`src/rtl/pbus_bridge.sv`:
```
// ---------------------------------------------------------------------------
// pbus_bridge
//   Wishbone peripheral-bus bridge between the core's data-side master and
//   N_SLV peripheral slaves. Decodes the master address against a
//   parametrised base/mask map, drives a registered one-hot strobe to the
//   selected slave and waits for its ACK. A watchdog terminates hung
//   accesses and unmapped accesses terminate with an error; the first error
//   is held in a sticky capture register that also drives an interrupt.
//
// Ports
//   clk, rst            core clock, asynchronous active-low reset
//   WB_ADRi/DATi/WEi    master address, write data, write enable
//   WB_CYCi/STBi        master cycle and strobe
//   WB_DATo             registered read data
//   WB_ACKo/ERRo        one-cycle normal / error termination
//   S_ADRo/DATo/WEo     registered address, data, write enable to slaves
//   S_CYCo              high while a slave access is in progress
//   S_STBo              one-hot strobe to the selected slave
//   S_DATi/ACKi         flattened slave read data and acknowledges
//   ERR_CLR             clears the error capture
//   ERR_VLD/CODE/ADR    sticky error flag, cause (0 miss, 1 timeout), address
//   BUSERR_INT          interrupt request, mirrors ERR_VLD
// ---------------------------------------------------------------------------
module pbus_bridge #(
  parameter int                     N_SLV    = 5,
  parameter int                     ADR_W    = 12,
  parameter int                     DAT_W    = 8,
  parameter logic [N_SLV*ADR_W-1:0] SLV_BASE = {N_SLV*ADR_W{1'b0}},
  parameter logic [N_SLV*ADR_W-1:0] SLV_MASK = {N_SLV*ADR_W{1'b0}},
  parameter int                     TIMEOUT  = 15
) (
  input  logic                   clk,
  input  logic                   rst,
  input  logic [ADR_W-1:0]       WB_ADRi,
  input  logic [DAT_W-1:0]       WB_DATi,
  input  logic                   WB_WEi,
  input  logic                   WB_CYCi,
  input  logic                   WB_STBi,
  output logic [DAT_W-1:0]       WB_DATo,
  output logic                   WB_ACKo,
  output logic                   WB_ERRo,
  output logic [ADR_W-1:0]       S_ADRo,
  output logic [DAT_W-1:0]       S_DATo,
  output logic                   S_WEo,
  output logic                   S_CYCo,
  output logic [N_SLV-1:0]       S_STBo,
  input  logic [N_SLV*DAT_W-1:0] S_DATi,
  input  logic [N_SLV-1:0]       S_ACKi,
  input  logic                   ERR_CLR,
  output logic                   ERR_VLD,
  output logic                   ERR_CODE,
  output logic [ADR_W-1:0]       ERR_ADR,
  output logic                   BUSERR_INT
);

  localparam int CNT_W = (TIMEOUT < 1) ? 1 : $clog2(TIMEOUT + 1);
  localparam int SEL_W = (N_SLV < 2) ? 1 : $clog2(N_SLV);

  localparam logic [1:0] ST_IDLE   = 2'd0;
  localparam logic [1:0] ST_ACTIVE = 2'd1;
  localparam logic [1:0] ST_RESP   = 2'd2;

  logic [1:0]       r_state;
  logic [SEL_W-1:0] r_sel;
  logic [CNT_W-1:0] r_cnt;

  logic             w_req;
  logic             w_hit;
  logic [SEL_W-1:0] w_idx;
  logic [N_SLV-1:0] w_onehot;
  logic             w_ack;
  logic [DAT_W-1:0] w_rdat;
  logic             w_tmo;
  logic             w_err_evt;
  logic             w_err_code;
  logic [ADR_W-1:0] w_err_adr;

  assign w_req = WB_CYCi & WB_STBi;

  // Address decode. Scanning from the top index down lets the lowest
  // matching slave overwrite any higher one, so overlaps resolve to the
  // lowest index.
  always_comb begin
    w_hit    = 1'b0;
    w_idx    = '0;
    w_onehot = '0;
    for (int i = N_SLV - 1; i >= 0; i--) begin
      if ((WB_ADRi & SLV_MASK[i*ADR_W +: ADR_W]) ==
          (SLV_BASE[i*ADR_W +: ADR_W] & SLV_MASK[i*ADR_W +: ADR_W])) begin
        w_hit       = 1'b1;
        w_idx       = SEL_W'(i);
        w_onehot    = '0;
        w_onehot[i] = 1'b1;
      end
    end
  end

  // Only the selected slave's ACK and data are looked at; ACKs from any
  // other channel are ignored.
  assign w_ack  = S_ACKi[r_sel];
  assign w_rdat = S_DATi[int'(r_sel)*DAT_W +: DAT_W];

  // Watchdog fires when the counter reaches TIMEOUT; TIMEOUT = 0 disables it.
  assign w_tmo = (TIMEOUT != 0) && (r_cnt == CNT_W'(TIMEOUT));

  // Error entries into RESP: a decode miss straight from IDLE, or a watchdog
  // expiry in ACTIVE that was not beaten by an ACK or a master abort.
  always_comb begin
    w_err_evt  = 1'b0;
    w_err_code = 1'b0;
    w_err_adr  = WB_ADRi;
    if (r_state == ST_IDLE && w_req && !w_hit) begin
      w_err_evt  = 1'b1;
      w_err_code = 1'b0;
      w_err_adr  = WB_ADRi;
    end else if (r_state == ST_ACTIVE && WB_CYCi && !w_ack && w_tmo) begin
      w_err_evt  = 1'b1;
      w_err_code = 1'b1;
      w_err_adr  = S_ADRo;
    end
  end

  // Transaction state machine and registered bus outputs.
  always_ff @(posedge clk or negedge rst) begin
    if (!rst) begin
      r_state <= ST_IDLE;
      r_sel   <= '0;
      r_cnt   <= '0;
      WB_DATo <= '0;
      WB_ACKo <= 1'b0;
      WB_ERRo <= 1'b0;
      S_ADRo  <= '0;
      S_DATo  <= '0;
      S_WEo   <= 1'b0;
      S_CYCo  <= 1'b0;
      S_STBo  <= '0;
    end else begin
      WB_ACKo <= 1'b0;
      WB_ERRo <= 1'b0;
      case (r_state)
        ST_IDLE: begin
          if (w_req) begin
            S_ADRo <= WB_ADRi;
            S_DATo <= WB_DATi;
            S_WEo  <= WB_WEi;
            r_sel  <= w_idx;
            r_cnt  <= '0;
            if (w_hit) begin
              r_state <= ST_ACTIVE;
              S_CYCo  <= 1'b1;
              S_STBo  <= w_onehot;
            end else begin
              r_state <= ST_RESP;
              WB_ERRo <= 1'b1;
            end
          end
        end
        ST_ACTIVE: begin
          if (!WB_CYCi) begin
            // Master abort: abandon silently.
            r_state <= ST_IDLE;
            S_CYCo  <= 1'b0;
            S_STBo  <= '0;
          end else if (w_ack) begin
            // ACK takes priority over a watchdog expiry in the same cycle.
            if (!S_WEo) begin
              WB_DATo <= w_rdat;
            end
            WB_ACKo <= 1'b1;
            r_state <= ST_RESP;
            S_CYCo  <= 1'b0;
            S_STBo  <= '0;
          end else if (w_tmo) begin
            WB_ERRo <= 1'b1;
            r_state <= ST_RESP;
            S_CYCo  <= 1'b0;
            S_STBo  <= '0;
          end else if (r_cnt != {CNT_W{1'b1}}) begin
            // Saturate rather than wrap; matters only with the watchdog off.
            r_cnt <= r_cnt + 1'b1;
          end
        end
        ST_RESP: begin
          r_state <= ST_IDLE;
        end
        default: begin
          r_state <= ST_IDLE;
          S_CYCo  <= 1'b0;
          S_STBo  <= '0;
        end
      endcase
    end
  end

  // Sticky error capture. A clear in the same cycle as a new error frees the
  // register so the new error is the one captured.
  always_ff @(posedge clk or negedge rst) begin
    if (!rst) begin
      ERR_VLD  <= 1'b0;
      ERR_CODE <= 1'b0;
      ERR_ADR  <= '0;
    end else begin
      if (w_err_evt && (!ERR_VLD || ERR_CLR)) begin
        ERR_VLD  <= 1'b1;
        ERR_CODE <= w_err_code;
        ERR_ADR  <= w_err_adr;
      end else if (ERR_CLR) begin
        ERR_VLD  <= 1'b0;
      end
    end
  end

  assign BUSERR_INT = ERR_VLD;

endmodule

```
`config.mk`:
```
export PLATFORM = asap7
export DESIGN_NAME = pbus_bridge
export DESIGN_NICKNAME = d
export VERILOG_FILES = /design/src/rtl/pbus_bridge.sv
export SDC_FILE = /design/constraint.sdc
export NUM_CORES = 1
export LEC_CHECK = 0
export CAP_MARGIN = 40
export CORE_MARGIN = 1.5
export CORE_UTILIZATION = 40
export CORNER = BC
export CTS_BUF_LIST = BUFx4_ASAP7_75t_R BUFx8_ASAP7_75t_R
export DETAILED_ROUTE_END_ITERATION = 6
export DONT_BUFFER_PORTS = 1
export PLACE_DENSITY = 0.69
export SLEW_MARGIN = 40
export SYNTH_ARGS = -nofsm -noshare
export SYNTH_HDL_FRONTEND = slang
export SYNTH_SLANG_ARGS = --single-unit
```
`constraint.sdc`:
```
# times in ps, capacitances in fF
create_clock -name clk -period 495 [get_ports clk]
set_input_delay 99 -clock clk [delete_from_list [all_inputs] [get_ports clk]]
set_output_delay 99 -clock clk [all_outputs]
set_load 2 [all_outputs]
```
Yosys cells after proc, flatten, opt, wreduce, memory -nomap -nowiden
Index checks and enable logic that the tools add are counted.
{ "totals": {"regBits": 57, "input_bits": 71, "output_inout_bits": 52, "wordCells": 74} }
{ "classes": {"n_addsub": 1, "eq_ne": 10, "muxes": 32, "n_bitwise": 3, "n_reduce_logical": 15} }
{ "op_table": {"columns": ["op", "count"], "rows": [
  ["$mux 4", 5],
  ["$mux 5", 4],
  ["$pmux 5 s3", 1],
  ["$mux 1", 14],
  ["$mux 12", 1],
  ["$mux 2", 4],
  ["$ne 2x2->1 const B", 4],
  ["$ne 4x4->1 const B", 2],
  ["$pmux 4 s2", 1],
  ["$reduce_and 6->1", 1],
  ["$add 4x1->4 const B", 1],
  ["$eq 4x4->1 const B", 1],
  ["$logic_and 1x1->1", 4],
  ["$pmux 2 s2", 1],
  ["$reduce_and 2->1", 2],
  ["$reduce_and 4->1", 1],
  ["$reduce_bool 2->1", 2],
  ["$pmux 1 s3", 1],
  ["$reduce_and 3->1", 1],
  ["$eq 2x1->1 const B", 1],
  ["$eq 2x2->1 const B", 1],
  ["$logic_not 1->1", 2],
  ["$logic_not 2->1", 1],
  ["$ne 2x1->1 const B", 1],
  ["other kinds (3)", 4]
]} }

Depth between registers and ports, before layout
Gate-level depths: netlist of run 1.
{ "depth": {"ltp_word": 7, "ltp_mapped": 5, "ltp_nobuf": 5} }

Worst setup path before layout of run 1
Ideal clock, no wire load.
{ "synth_path": {"path_type": "input-to-reg", "from": "in WB_CYCi", "to": "reg ERR_ADR[10]", "setup_ps": 14.7, "t_arrival_ps": 199.2, "t_required_ps": 480.3, "slack_ps": 281.2, "path_stages": 5, "n_path_buf": 1, "cell_sequence": "INVx1 -> OR5x1 -> NOR2x1 -> BUFx6f -> OA21x2"} }
{ "synth_between": {"elab_chain_len": 5, "word_cells_on_any_way": 6, "cone_classes": "2 x mux; 4 x reduce/logical"} }
{ "synth_lines": {"columns": ["item", "line", "rtl"], "rows": [
  ["from (decl)", "37", "input logic WB_CYCi,"],
  ["$logic_and 1x1->1 (*) (3 in a row)", "116", "end else if (r_state == ST_ACTIVE && WB_CYCi && !w_ack && w_tmo) begin"],
  ["$mux 1", "116", null],
  ["$logic_and 1x1->1", "203", "if (w_err_evt && (!ERR_VLD || ERR_CLR)) begin"],
  ["to (signal assigned)", "206", "ERR_ADR <= w_err_adr;"],
  ["to (decl)", "52", "output logic [ADR_W-1:0] ERR_ADR,"]
]} }
Every way passes the cells marked *; elsewhere a longest branch is shown, timed or not.
A chain may end at the register's enable or synchronous reset.

Final worst setup path of run 1
{ "layout_path": {"from": "reg r_state[1]", "to": "reg r_cnt[1]"} }
{ "layout_between": {"elab_chain_len": 3, "word_cells_on_any_way": 10, "cone_classes": "6 x eq/ne; 1 x mux; 3 x reduce/logical"} }
{ "layout_lines": {"columns": ["item", "line", "rtl"], "rows": [
  ["from (decl)", "63", "logic [1:0] r_state;"],
  ["from (signal assigned)", "126", "r_state <= ST_IDLE;"],
  ["from (signal assigned)", "149", "r_state <= ST_ACTIVE;"],
  ["from (signal assigned)", "153", "r_state <= ST_RESP;"],
  ["$eq 2x1->1 / $logic_not 2->1 (equally long branches)", "140", "case (r_state)"],
  ["$ne 2x1->1 (no line) (tied with other cells)", null, null],
  ["$reduce_and 6->1 (no line)", null, null],
  ["to (signal assigned)", "180", "r_cnt <= r_cnt + 1'b1;"],
  ["to (decl)", "65", "logic [CNT_W-1:0] r_cnt;"]
]} }
Parallel ways exist; a longest one is shown, timed or not.

==> results of run 1 <==
[area by class of cell]
type,count,area [um^2]
flip-flops and latches,52,19.7
clock inverters,2,0.175
fillers,438,43.9
multi-input cells,109,10.1
inverters,55,2.42
well taps,66,1.92
clock buffers,6,0.685
tie cells,56,2.45
[cells by family after synthesis]
kind of cell    after synthesis
buf+inv                      69
other cells                   2
simple gates                 59
flops                        52
compound gates               50
[cell usage in the layout, fill, tap and decap left out]
cell type,Yosys,final
INVx1,54,54
BUFx4,0,5
AND4x1,1,1
AOI22x1,1,1
OR2x2,6,6
INVx2,1,1
OR4x1,3,3
AND2x2,20,20
INVx5,0,1
INVx3,0,1
TIELOx1,1,4
NOR2x1,11,11
TIEHIx1,1,52
OA21x2,15,15
OR5x1,1,1
AO21x1,30,30
OA211x2,1,1
BUFx8,0,1
NAND2x1,2,2
OAI21x1,3,3
DFFASRHQNx1,52,52
AND5x1,2,2
OR3x1,12,12
AND3x1,1,1
[synth_stat cells]
| cell type | count | area (um^2) |
|---|---|---|
| TIEHIx1 | 1 | 0.0437 |
| TIELOx1 | 1 | 0.0437 |
| NAND2x1 | 2 | 0.175 |
| OR3x1 | 12 | 1.05 |
| OR5x1 | 1 | 0.117 |
| AND2x2 | 20 | 1.75 |
| AND5x1 | 2 | 0.233 |
| OAI21x1 | 3 | 0.350 |
| OR2x2 | 6 | 0.525 |
| OA21x2 | 15 | 1.53 |
| NOR2x1 | 11 | 0.962 |
| INVx2 | 1 | 0.0583 |
| AOI22x1 | 1 | 0.146 |
| INVx1 | 54 | 2.36 |
| AND3x1 | 1 | 0.0875 |
| AND4x1 | 1 | 0.102 |
| BUFx6f | 2 | 0.292 |
| AO21x1 | 30 | 2.62 |
| OA211x2 | 1 | 0.117 |
| BUFx2 | 12 | 0.875 |
| DFFASRHQNx1 | 52 | 19.7 |
| OR4x1 | 3 | 0.306 |
[report_power, final]
group / switching, W / leakage (nW) / total (W) / internal (W)
clock network: 0.0000518 / 0.663 / 0.0000881 / 0.0000363
logic: 0.0000529 / 8.62 / 0.0000884 / 0.0000355
registers: 0.0000167 / 5.77 / 0.000180 / 0.000163
[stage by stage]
step           std cells  hold WS [ps]  cell area, um^2
2_1_floorplan        286          38.6             35.8
3_3_place_gp         338          40.3             36.6
3_5_place_dp         338          40.6             36.6
4_1_cts              346          34.4             37.4
5_1_grt              346          32.3             37.4
6_report             346          34.0             37.4
[worst max-delay path: stages (launching register included)]
cell and delay, ps:
DFFASRHQNx1 53, AND4x1 76, INVx1 79, AO21x1 32, AOI22x1 11
[registers in the layout, indices dropped and copies added, names as in the netlist, 2 cells and up]
signal	flops
ERR_ADR	12
S_DATo	8
r_cnt	4
WB_DATo	8
r_state	2
S_ADRo	12
[how the worst max path moves through the flow]
stage	from	end	slack, ps	depth (start not counted)
6_report	r_state[1]	r_cnt[1]	228	4
5_1_grt	r_state[1]	r_cnt[1]	212	4
4_1_cts	r_state[1]	r_cnt[1]	222	4
3_5_place_dp	WB_STBi	r_cnt[1]	176	4
3_3_place_gp	WB_STBi	r_cnt[1]	177	4
2_1_floorplan	WB_CYCi	ERR_ADR[10]	281	5
[layer usage]
metal / global-route usage, % / share of wire, % / vias to the layer above
M1: - / - / 744
M2: 10.9 / 38 / 1116
M3: 9.96 / 43 / 122
M4: 3.02 / 11 / 53
M5: 2.37 / 8.5 / 0
M6: 0 / 0 / 0
M7: 0 / 0 / -
==> flow_summary_export.csv, run 1 <==
group,metric,value,unit
status,status,"finished clean",
timing,rsz0062_at_grt,"false",
power,irDropWorstVdd,2.01,mV
logic_synthesis,synth_compound_area_share,14.2,%
clock_network,clkTransAtPathRegs,23,ps
die,core,81.3,um^2
detailed_routing,postRouteAntennaNets,0,
clock_network,cts_resized,0,
power,p_per_area,9510,nW/um^2
clock_network,clk_root_buffer_cell,"BUFx4",
power,leakagePower,15.1,nW
logic_synthesis,ys_seq_elements,52,
place,preCtsSetupSlack,176,ps
critical_path,arrival,298,ps
place,place.gp.congestion,0.521,
worst_hold_path,hold_path.class,"primary input to async pin",
logic_synthesis,yosys.area_share.simple,15.9,%
critical_path,path_class,"flop to flop",
detailed_routing,routedWlPerCell,1.87,um
final_layout,final_core_util,46.0,%
logic_synthesis,avgSynthCellArea,0.144,um^2
logic_synthesis,syn_area,33.5,um^2
detailed_routing,viasPerCell,5.88,
timing,max_slew_margin,58.5,%
grt,grt_max_degree,53,
grt,grt_usage,5.30,%
logic_synthesis,synth-xor-area-share,0,%
timing,hold_violations,0,
clock_network,htree_levels,2,
die,dieArea,148,um^2
detailed_routing,drt_iter0_drc,28,
timing,slew_violations,0,
die,row_count,33,
final_layout,nNetsFinal,350,
die,initial_core_util,41.2,%
logic_synthesis,ys_types,22,
timing,max_freq,3740,MHz
critical_path,worstRegToRegCells,4,
grt,grt_pass1_wl,1020,um
clock_network,clock_sinks,52,
clock_network,clock_path_buffers,2,
die,die_h,12.1,um
place,hpwl,493,um
critical_path,critPathLaunchType,"flop",
final_layout,area_growth,11.9,%
timing,skew,3.41,ps
logic_synthesis,synth_comb_area_leader,"simple AND/OR/NAND/NOR gates",
critical_path,worstSetupEndpointType,"flop",
detailed_routing,wl_m2,243,um
detailed_routing,vias,2035,
critical_path,reg2reg_slack,228,ps
clock_network,clock_latency,44,ps
logic_synthesis,synth_cells,232,
job,max-cap-violations,0,
timing,setup_violations,0,
final_layout,diodes,0,
die,die_w,12.1,um
clock_network,cts_hold_buf,0,
die,ios,123,
detailed_routing,wirelength,647,um
timing,post-route-period-util,54.0,%
detailed_routing,dr_wl_m4,71,um
final_layout,drive_gt1_share,18.2,%
critical_path,worstReg2RegEnd,"r_cnt[1]",
critical_path,r2r_start,"r_state[1]",
clock_network,cts_buffers,5,
logic_synthesis,synth.yosys.warnings,1,
timing,tightestPinTransition,133,ps
grt,grt_pass1_vias,1982,
clock_network,cts_tree,"done",
timing,fin_setup_tns,0,ps
clock_network,postCtsSetupBuffers,0,
timing,period_needed,267,ps
detailed_routing,m3_length,276,um
critical_path,path_max_fanout,25,
critical_path,crit_required,525,ps
logic_synthesis,synth_seq_area_share,58.9,%
detailed_routing,drc,0,
detailed_routing,first_pass_iters,4,
grt,overflow,0,
power,power,0.000356,W
timing,setup_slack,228,ps
place,portBuffers,0,
logic_synthesis,synthAdderAreaFrac,0,%
Power figures use the tool's default switching activity.
==> run 2, diff against run 1 <==
--- a/config.mk
+++ b/config.mk
@@ -12,7 +12,7 @@
 export CTS_BUF_LIST = BUFx4_ASAP7_75t_R BUFx8_ASAP7_75t_R
 export DETAILED_ROUTE_END_ITERATION = 6
 export DONT_BUFFER_PORTS = 1
-export PLACE_DENSITY = 0.69
+export PLACE_DENSITY = 0.71
 export SLEW_MARGIN = 40
 export SYNTH_ARGS = -nofsm -noshare
 export SYNTH_HDL_FRONTEND = slang
==> constraint.sdc (replaced) <==
# times in ps, capacitances in fF
create_clock -name clk -period 220 [get_ports clk]
set_input_delay 44 -clock clk [delete_from_list [all_inputs] [get_ports clk]]
set_output_delay 44 -clock clk [all_outputs]
set_load 2 [all_outputs]
==> run 2 against run 1 <==
Effect of this change:
- flip-flop and latch count unchanged
- die area stayed put
- first-iteration DRC count up 130%
- largest power group unchanged
- highest routed layer unchanged
==> flow_summary_export.csv, run 2 (synthesis results as in run 1) <==
group,metric,value,unit
detailed_routing,wirelength,645,um
final_layout,final_common_cell,"INVx1",
power,irDropWorstVdd,4.33,mV
grt,grt_pass1_vias,1880,
final_layout,nNetsFinal,367,
clock_network,clock_latency,44,ps
critical_path,arrival,235,ps
grt,grtUsagem2,11.2,%
final_layout,drive_gt1_share,22.9,%
detailed_routing,drt_iter0_drc,65,
critical_path,crit_slowest_cell,"DFFASRHQNx1",
job,max-cap-violations,0,
timing,hold_violations,0,
critical_path,worstSetupEndpointType,"flop",
clock_network,clkTransAtPathRegs,22,ps
grt,busiest_layer,"M2",
place,hpwl,499,um
final_layout,diodes,0,
detailed_routing,routedWlPerCell,1.78,um
detailed_routing,postRouteAntennaNets,0,
detailed_routing,viasPerCell,5.74,
timing,slew_violations,0,
detailed_routing,drc,0,
critical_path,critPathLaunchType,"flop",
timing,setup_violations,0,
timing,max_freq,4910,MHz
grt,gr-usage-m4,2.62,%
timing,skew,3.25,ps
timing,period_needed,203,ps
grt,grt_max_degree,53,
grt,use_m3,9.61,%
clock_network,cts_resized,0,
clock_network,cts_hold_buf,11,
detailed_routing,first_pass_iters,2,
critical_path,path_max_fanout,13,
timing,rsz0062_at_grt,"false",
clock_network,cts_buffers,5,
timing,post-route-period-util,92.5,%
timing,fin_setup_tns,0,ps
final_layout,fillCellCount,434,
clock_network,clk_root_buffer_cell,"BUFx4",
place,place.gp.congestion,0.524,
clock_network,clock_path_buffers,2,
power,leakagePower,16.0,nW
die,initial_core_util,41.2,%
timing,tightestPinTransition,174,ps
die,die_h,12.1,um
final_layout,final_core_util,47.5,%
die,die_w,12.1,um
final_layout,final_cells,363,
die,core,81.3,um^2
clock_network,clock_sinks,52,
final_layout,reg_top3,"ERR_ADR x12, S_ADRo x12",
timing,max_slew_margin,45.8,%
die,ios,123,
die,dieArea,148,um^2
critical_path,path_class,"flop to flop",
final_layout,area_growth,15.5,%
place,preCtsSetupSlack,19.0,ps
clock_network,cts_tree,"done",
worst_hold_path,hold_path.class,"primary input to flop",
die,row_count,33,
critical_path,cpPeakStageDelay,55,ps
final_layout,mostFrequentLayoutCells,"INVx1, DFFASRHQNx1, TIEHIx1",
grt,overflow,0,
clock_network,postCtsSetupBuffers,0,
grt,grt_usage,5.23,%
status,status,"finished clean",
critical_path,crit_required,251,ps
detailed_routing,vias,2085,
place,placed_cells,343,
power,p_per_area,20600,nW/um^2
grt,grt_pass1_wl,994,um
critical_path,crit_chain,"OR4x1, OR5x1, NOR2x1, OA21x2",
place,portBuffers,0,
timing,setup_slack,16.5,ps
clock_network,htree_levels,2,
run 2: area by class of cell:
class	count	area, um^2	share of cell area, %
Sequential cell	52	19.7	51.0
Multi-Input combinational cell	109	10.1	26.1
Tie cell	56	2.45	6.34
Inverter	55	2.42	6.26
Tap cell	66	1.92	4.98
Timing Repair Buffer	17	1.31	3.40
Clock buffer	6	0.612	1.58
Clock inverter	2	0.131	0.340
run 2: per-layer routing:
| layer | vias to the layer above | share of wire [%] | wire (um) |
|---|---|---|---|
| M1 | 778 | - | - |
| M2 | 1129 | 38 | 243 |
| M3 | 127 | 44 | 281 |
| M4 | 51 | 10 | 65 |
| M5 | 0 | 8.5 | 55 |
| M6 | 0 | 0 | 0 |
| M7 | - | 0 | 0 |
run 2: where the power goes:
| group | internal [W] | switching, W |
|---|---|---|
| sequential | 0.000367 | 0.0000363 |
| combinational | 0.0000858 | 0.000129 |
| clock | 0.0000696 | 0.000110 |
run 2: worst paths after layout:
path                            start          to  slack, ps  cells past startpoint
max in group asynchronous         rst  WB_DATo[1]        151                      1
min                        WB_DATi[0]   S_DATo[0]          2                      1
min in group asynchronous         rst  BUSERR_INT         29                      1
min reg2reg                  r_cnt[3]    r_cnt[3]         41                      1
max                          r_cnt[2]  ERR_ADR[0]         17                      4
max reg2reg                  r_cnt[2]  ERR_ADR[0]         17                      4
run 2: metrics by stage:
| step | total power (W) | hold WS, ps | instance area [um^2] |
|---|---|---|---|
| floorplan | 0.000596 | 27.1 | 35.8 |
| global placement | 0.000616 | 28.6 | 37.0 |
| detailed placement | 0.000618 | 28.5 | 37.0 |
| CTS | 0.000806 | 1.19 | 38.6 |
| global route | 0.000829 | 0.0663 | 38.6 |
| finish | 0.000797 | 2.00 | 38.6 |
run 2: critical path: cells and delay by family, from the launching register on:
kind	cells	cell delay, ps
flops	1	55
compound gates	1	26
simple gates	3	109
==> run 3, diff against run 2 <==
--- a/config.mk
+++ b/config.mk
@@ -13,6 +13,7 @@
 export DETAILED_ROUTE_END_ITERATION = 6
 export DONT_BUFFER_PORTS = 1
 export PLACE_DENSITY = 0.71
+export RECOVER_POWER = 100
 export SLEW_MARGIN = 40
 export SYNTH_ARGS = -nofsm -noshare
 export SYNTH_HDL_FRONTEND = slang
==> run 3 against run 2 <==
Effect of this change:
- count of clock-buffer cells in the layout unchanged
- utilization down 0.072 points
- worst setup slack better by 0.88 ps
- maximum frequency up 0.44%
- die area unchanged
- clock power about the same
- final cell count unchanged
- first-iteration DRC count down 26%
- total power about the same
- via count down 0.29%
- clock skew up 0.13 ps
- non-clock buffer count unchanged
- largest cell class unchanged
- largest power group unchanged
==> flow_summary_export.csv, run 3 (synthesis results as in run 1) <==
group,metric,value,unit
status,status,"finished clean",
final_layout,final_cells,363,
grt,grt_max_degree,53,
timing,hold_violations,0,
final_layout,final_core_util,47.4,%
timing,max_freq,4940,MHz
clock_network,cts_tree,"done",
place,hpwl,499,um
critical_path,critPathLaunchType,"flop",
final_layout,final_common_cell,"INVx1",
timing,period_needed,203,ps
clock_network,htree_levels,2,
die,row_count,33,
die,ios,123,
timing,post-route-period-util,92.1,%
clock_network,postCtsSetupBuffers,0,
clock_network,cts_hold_buf,11,
clock_network,clock_sinks,52,
detailed_routing,vias,2079,
critical_path,path_class,"flop to flop",
power,switching_share,34.5,%
detailed_routing,viasPerCell,5.73,
power,clkPwrFrac,22.6,%
clock_network,clock_latency,44,ps
timing,tightestPinTransition,173,ps
place,placed_cells,343,
clock_network,cts_buffers,5,
detailed_routing,wirelength,647,um
grt,overflow,0,
critical_path,path_max_fanout,13,
timing,fin_setup_tns,0,ps
critical_path,crit_chain,"OR4x1, OR5x1, NOR2x1, OA21x2",
timing,slew_violations,0,
power,irDropWorstVdd,4.37,mV
grt,grt_pass1_wl,994,um
worst_hold_path,hold_path.class,"primary input to flop",
timing,max_slew_margin,45.8,%
final_layout,area_growth,15.3,%
power,sequentialPowerShare,50.5,%
critical_path,worstSetupEndpointType,"flop",
clock_network,clkTransAtPathRegs,22,ps
final_layout,mostFrequentLayoutCells,"INVx1, DFFASRHQNx1, TIEHIx1",
die,die_h,12.1,um
clock_network,cts_resized,0,
power,leakagePower,15.9,nW
grt,grt_usage,5.23,%
power,p_int,0.000522,W
detailed_routing,drt_iter0_drc,48,
timing,setup_violations,0,
critical_path,arrival,234,ps
place,place.gp.congestion,0.524,
critical_path,reg2reg_slack,17,ps
clock_network,clk_root_buffer_cell,"BUFx4",
detailed_routing,drc,0,
power,p_per_area,20700,nW/um^2
final_layout,drive_gt1_share,22.6,%
clock_network,clock_path_buffers,2,
final_layout,diodes,0,
critical_path,path_delay_family,"simple AND/OR/NAND/NOR gates",
power,comb_power_share,26.9,%
power,switching_power,0.000275,W
detailed_routing,first_pass_iters,2,
final_layout,reg_top3,"ERR_ADR x12, S_ADRo x12",
die,die_w,12.1,um
critical_path,path_buf_inv,0,
detailed_routing,routedWlPerCell,1.78,um
die,core,81.3,um^2
timing,skew,3.38,ps
die,initial_core_util,41.2,%
timing,rsz0062_at_grt,"false",
critical_path,crit_slowest_cell,"DFFASRHQNx1",
job,max-cap-violations,0,
critical_path,crit_required,251,ps
detailed_routing,postRouteAntennaNets,0,
critical_path,cpPeakStageDelay,55,ps
die,dieArea,148,um^2
grt,grt_pass1_vias,1880,
final_layout,nNetsFinal,367,
place,portBuffers,0,
-- run 3: cell types whose count changed in the layout (fill, tap and decap cells not counted) --
cell   delta
BUFx3     -3
INVx2     -1
BUFx2     +3
INVx1     +1
-- run 3: power groups by stage --
stage / logic, W / clock network, W / registers, W
floorplan: 0.000187 / 0 / 0.000409
global placement: 0.000205 / 0 / 0.000411
detailed placement: 0.000207 / 0 / 0.000412
CTS: 0.000218 / 0.000184 / 0.000404
global route: 0.000228 / 0.000193 / 0.000408
finish: 0.000214 / 0.000180 / 0.000403
-- run 3: path summary, 6_finish.rpt --
| kind | from | cells past startpoint | end |
|---|---|---|---|
| setup / recovery | r_cnt[2] | 4 | ERR_ADR[0] |
| hold / removal | WB_DATi[0] | 1 | S_DATo[0] |
| setup reg to reg | r_cnt[2] | 4 | ERR_ADR[0] |
| hold reg to reg | r_cnt[3] | 1 | r_cnt[3] |
| max in group asynchronous | rst | 1 | WB_DATo[1] |
| min in group asynchronous | rst | 1 | BUSERR_INT |
-- run 3: layout make-up --
type                    count  area, um^2
clock buffers               6       0.612
clock inverters             2       0.131
fillers                   432        42.7
inverters                  55        2.41
multi-input cells         109        10.1
flip-flops and latches     52        19.7
well taps                  66        1.92
tie cells                  56        2.45
repair buffers             17        1.27
-- run 3: metrics by stage --
stage,worst slack (ps),cell area (um^2),hold WS [ps],power [W]
after floorplan,24.9,35.8,27.1,0.000596
after global placement,21.1,37.0,28.6,0.000616
after detailed placement,19.0,37.0,28.5,0.000618
after CTS,15.0,38.6,1.19,0.000806
after global routing,9.33,38.6,0.0663,0.000829
final,17.4,38.6,2.05,0.000798
-- run 3: metal layers --
| layer | routed length (um) | GRT usage, % | vias to the layer above |
|---|---|---|---|
| M7 | 0 | 0 | - |
| M6 | 0 | 0 | 0 |
| M5 | 55 | 2.53 | 0 |
| M4 | 66 | 2.62 | 51 |
| M3 | 283 | 9.61 | 125 |
| M2 | 243 | 11.2 | 1125 |
| M1 | - | - | 778 |
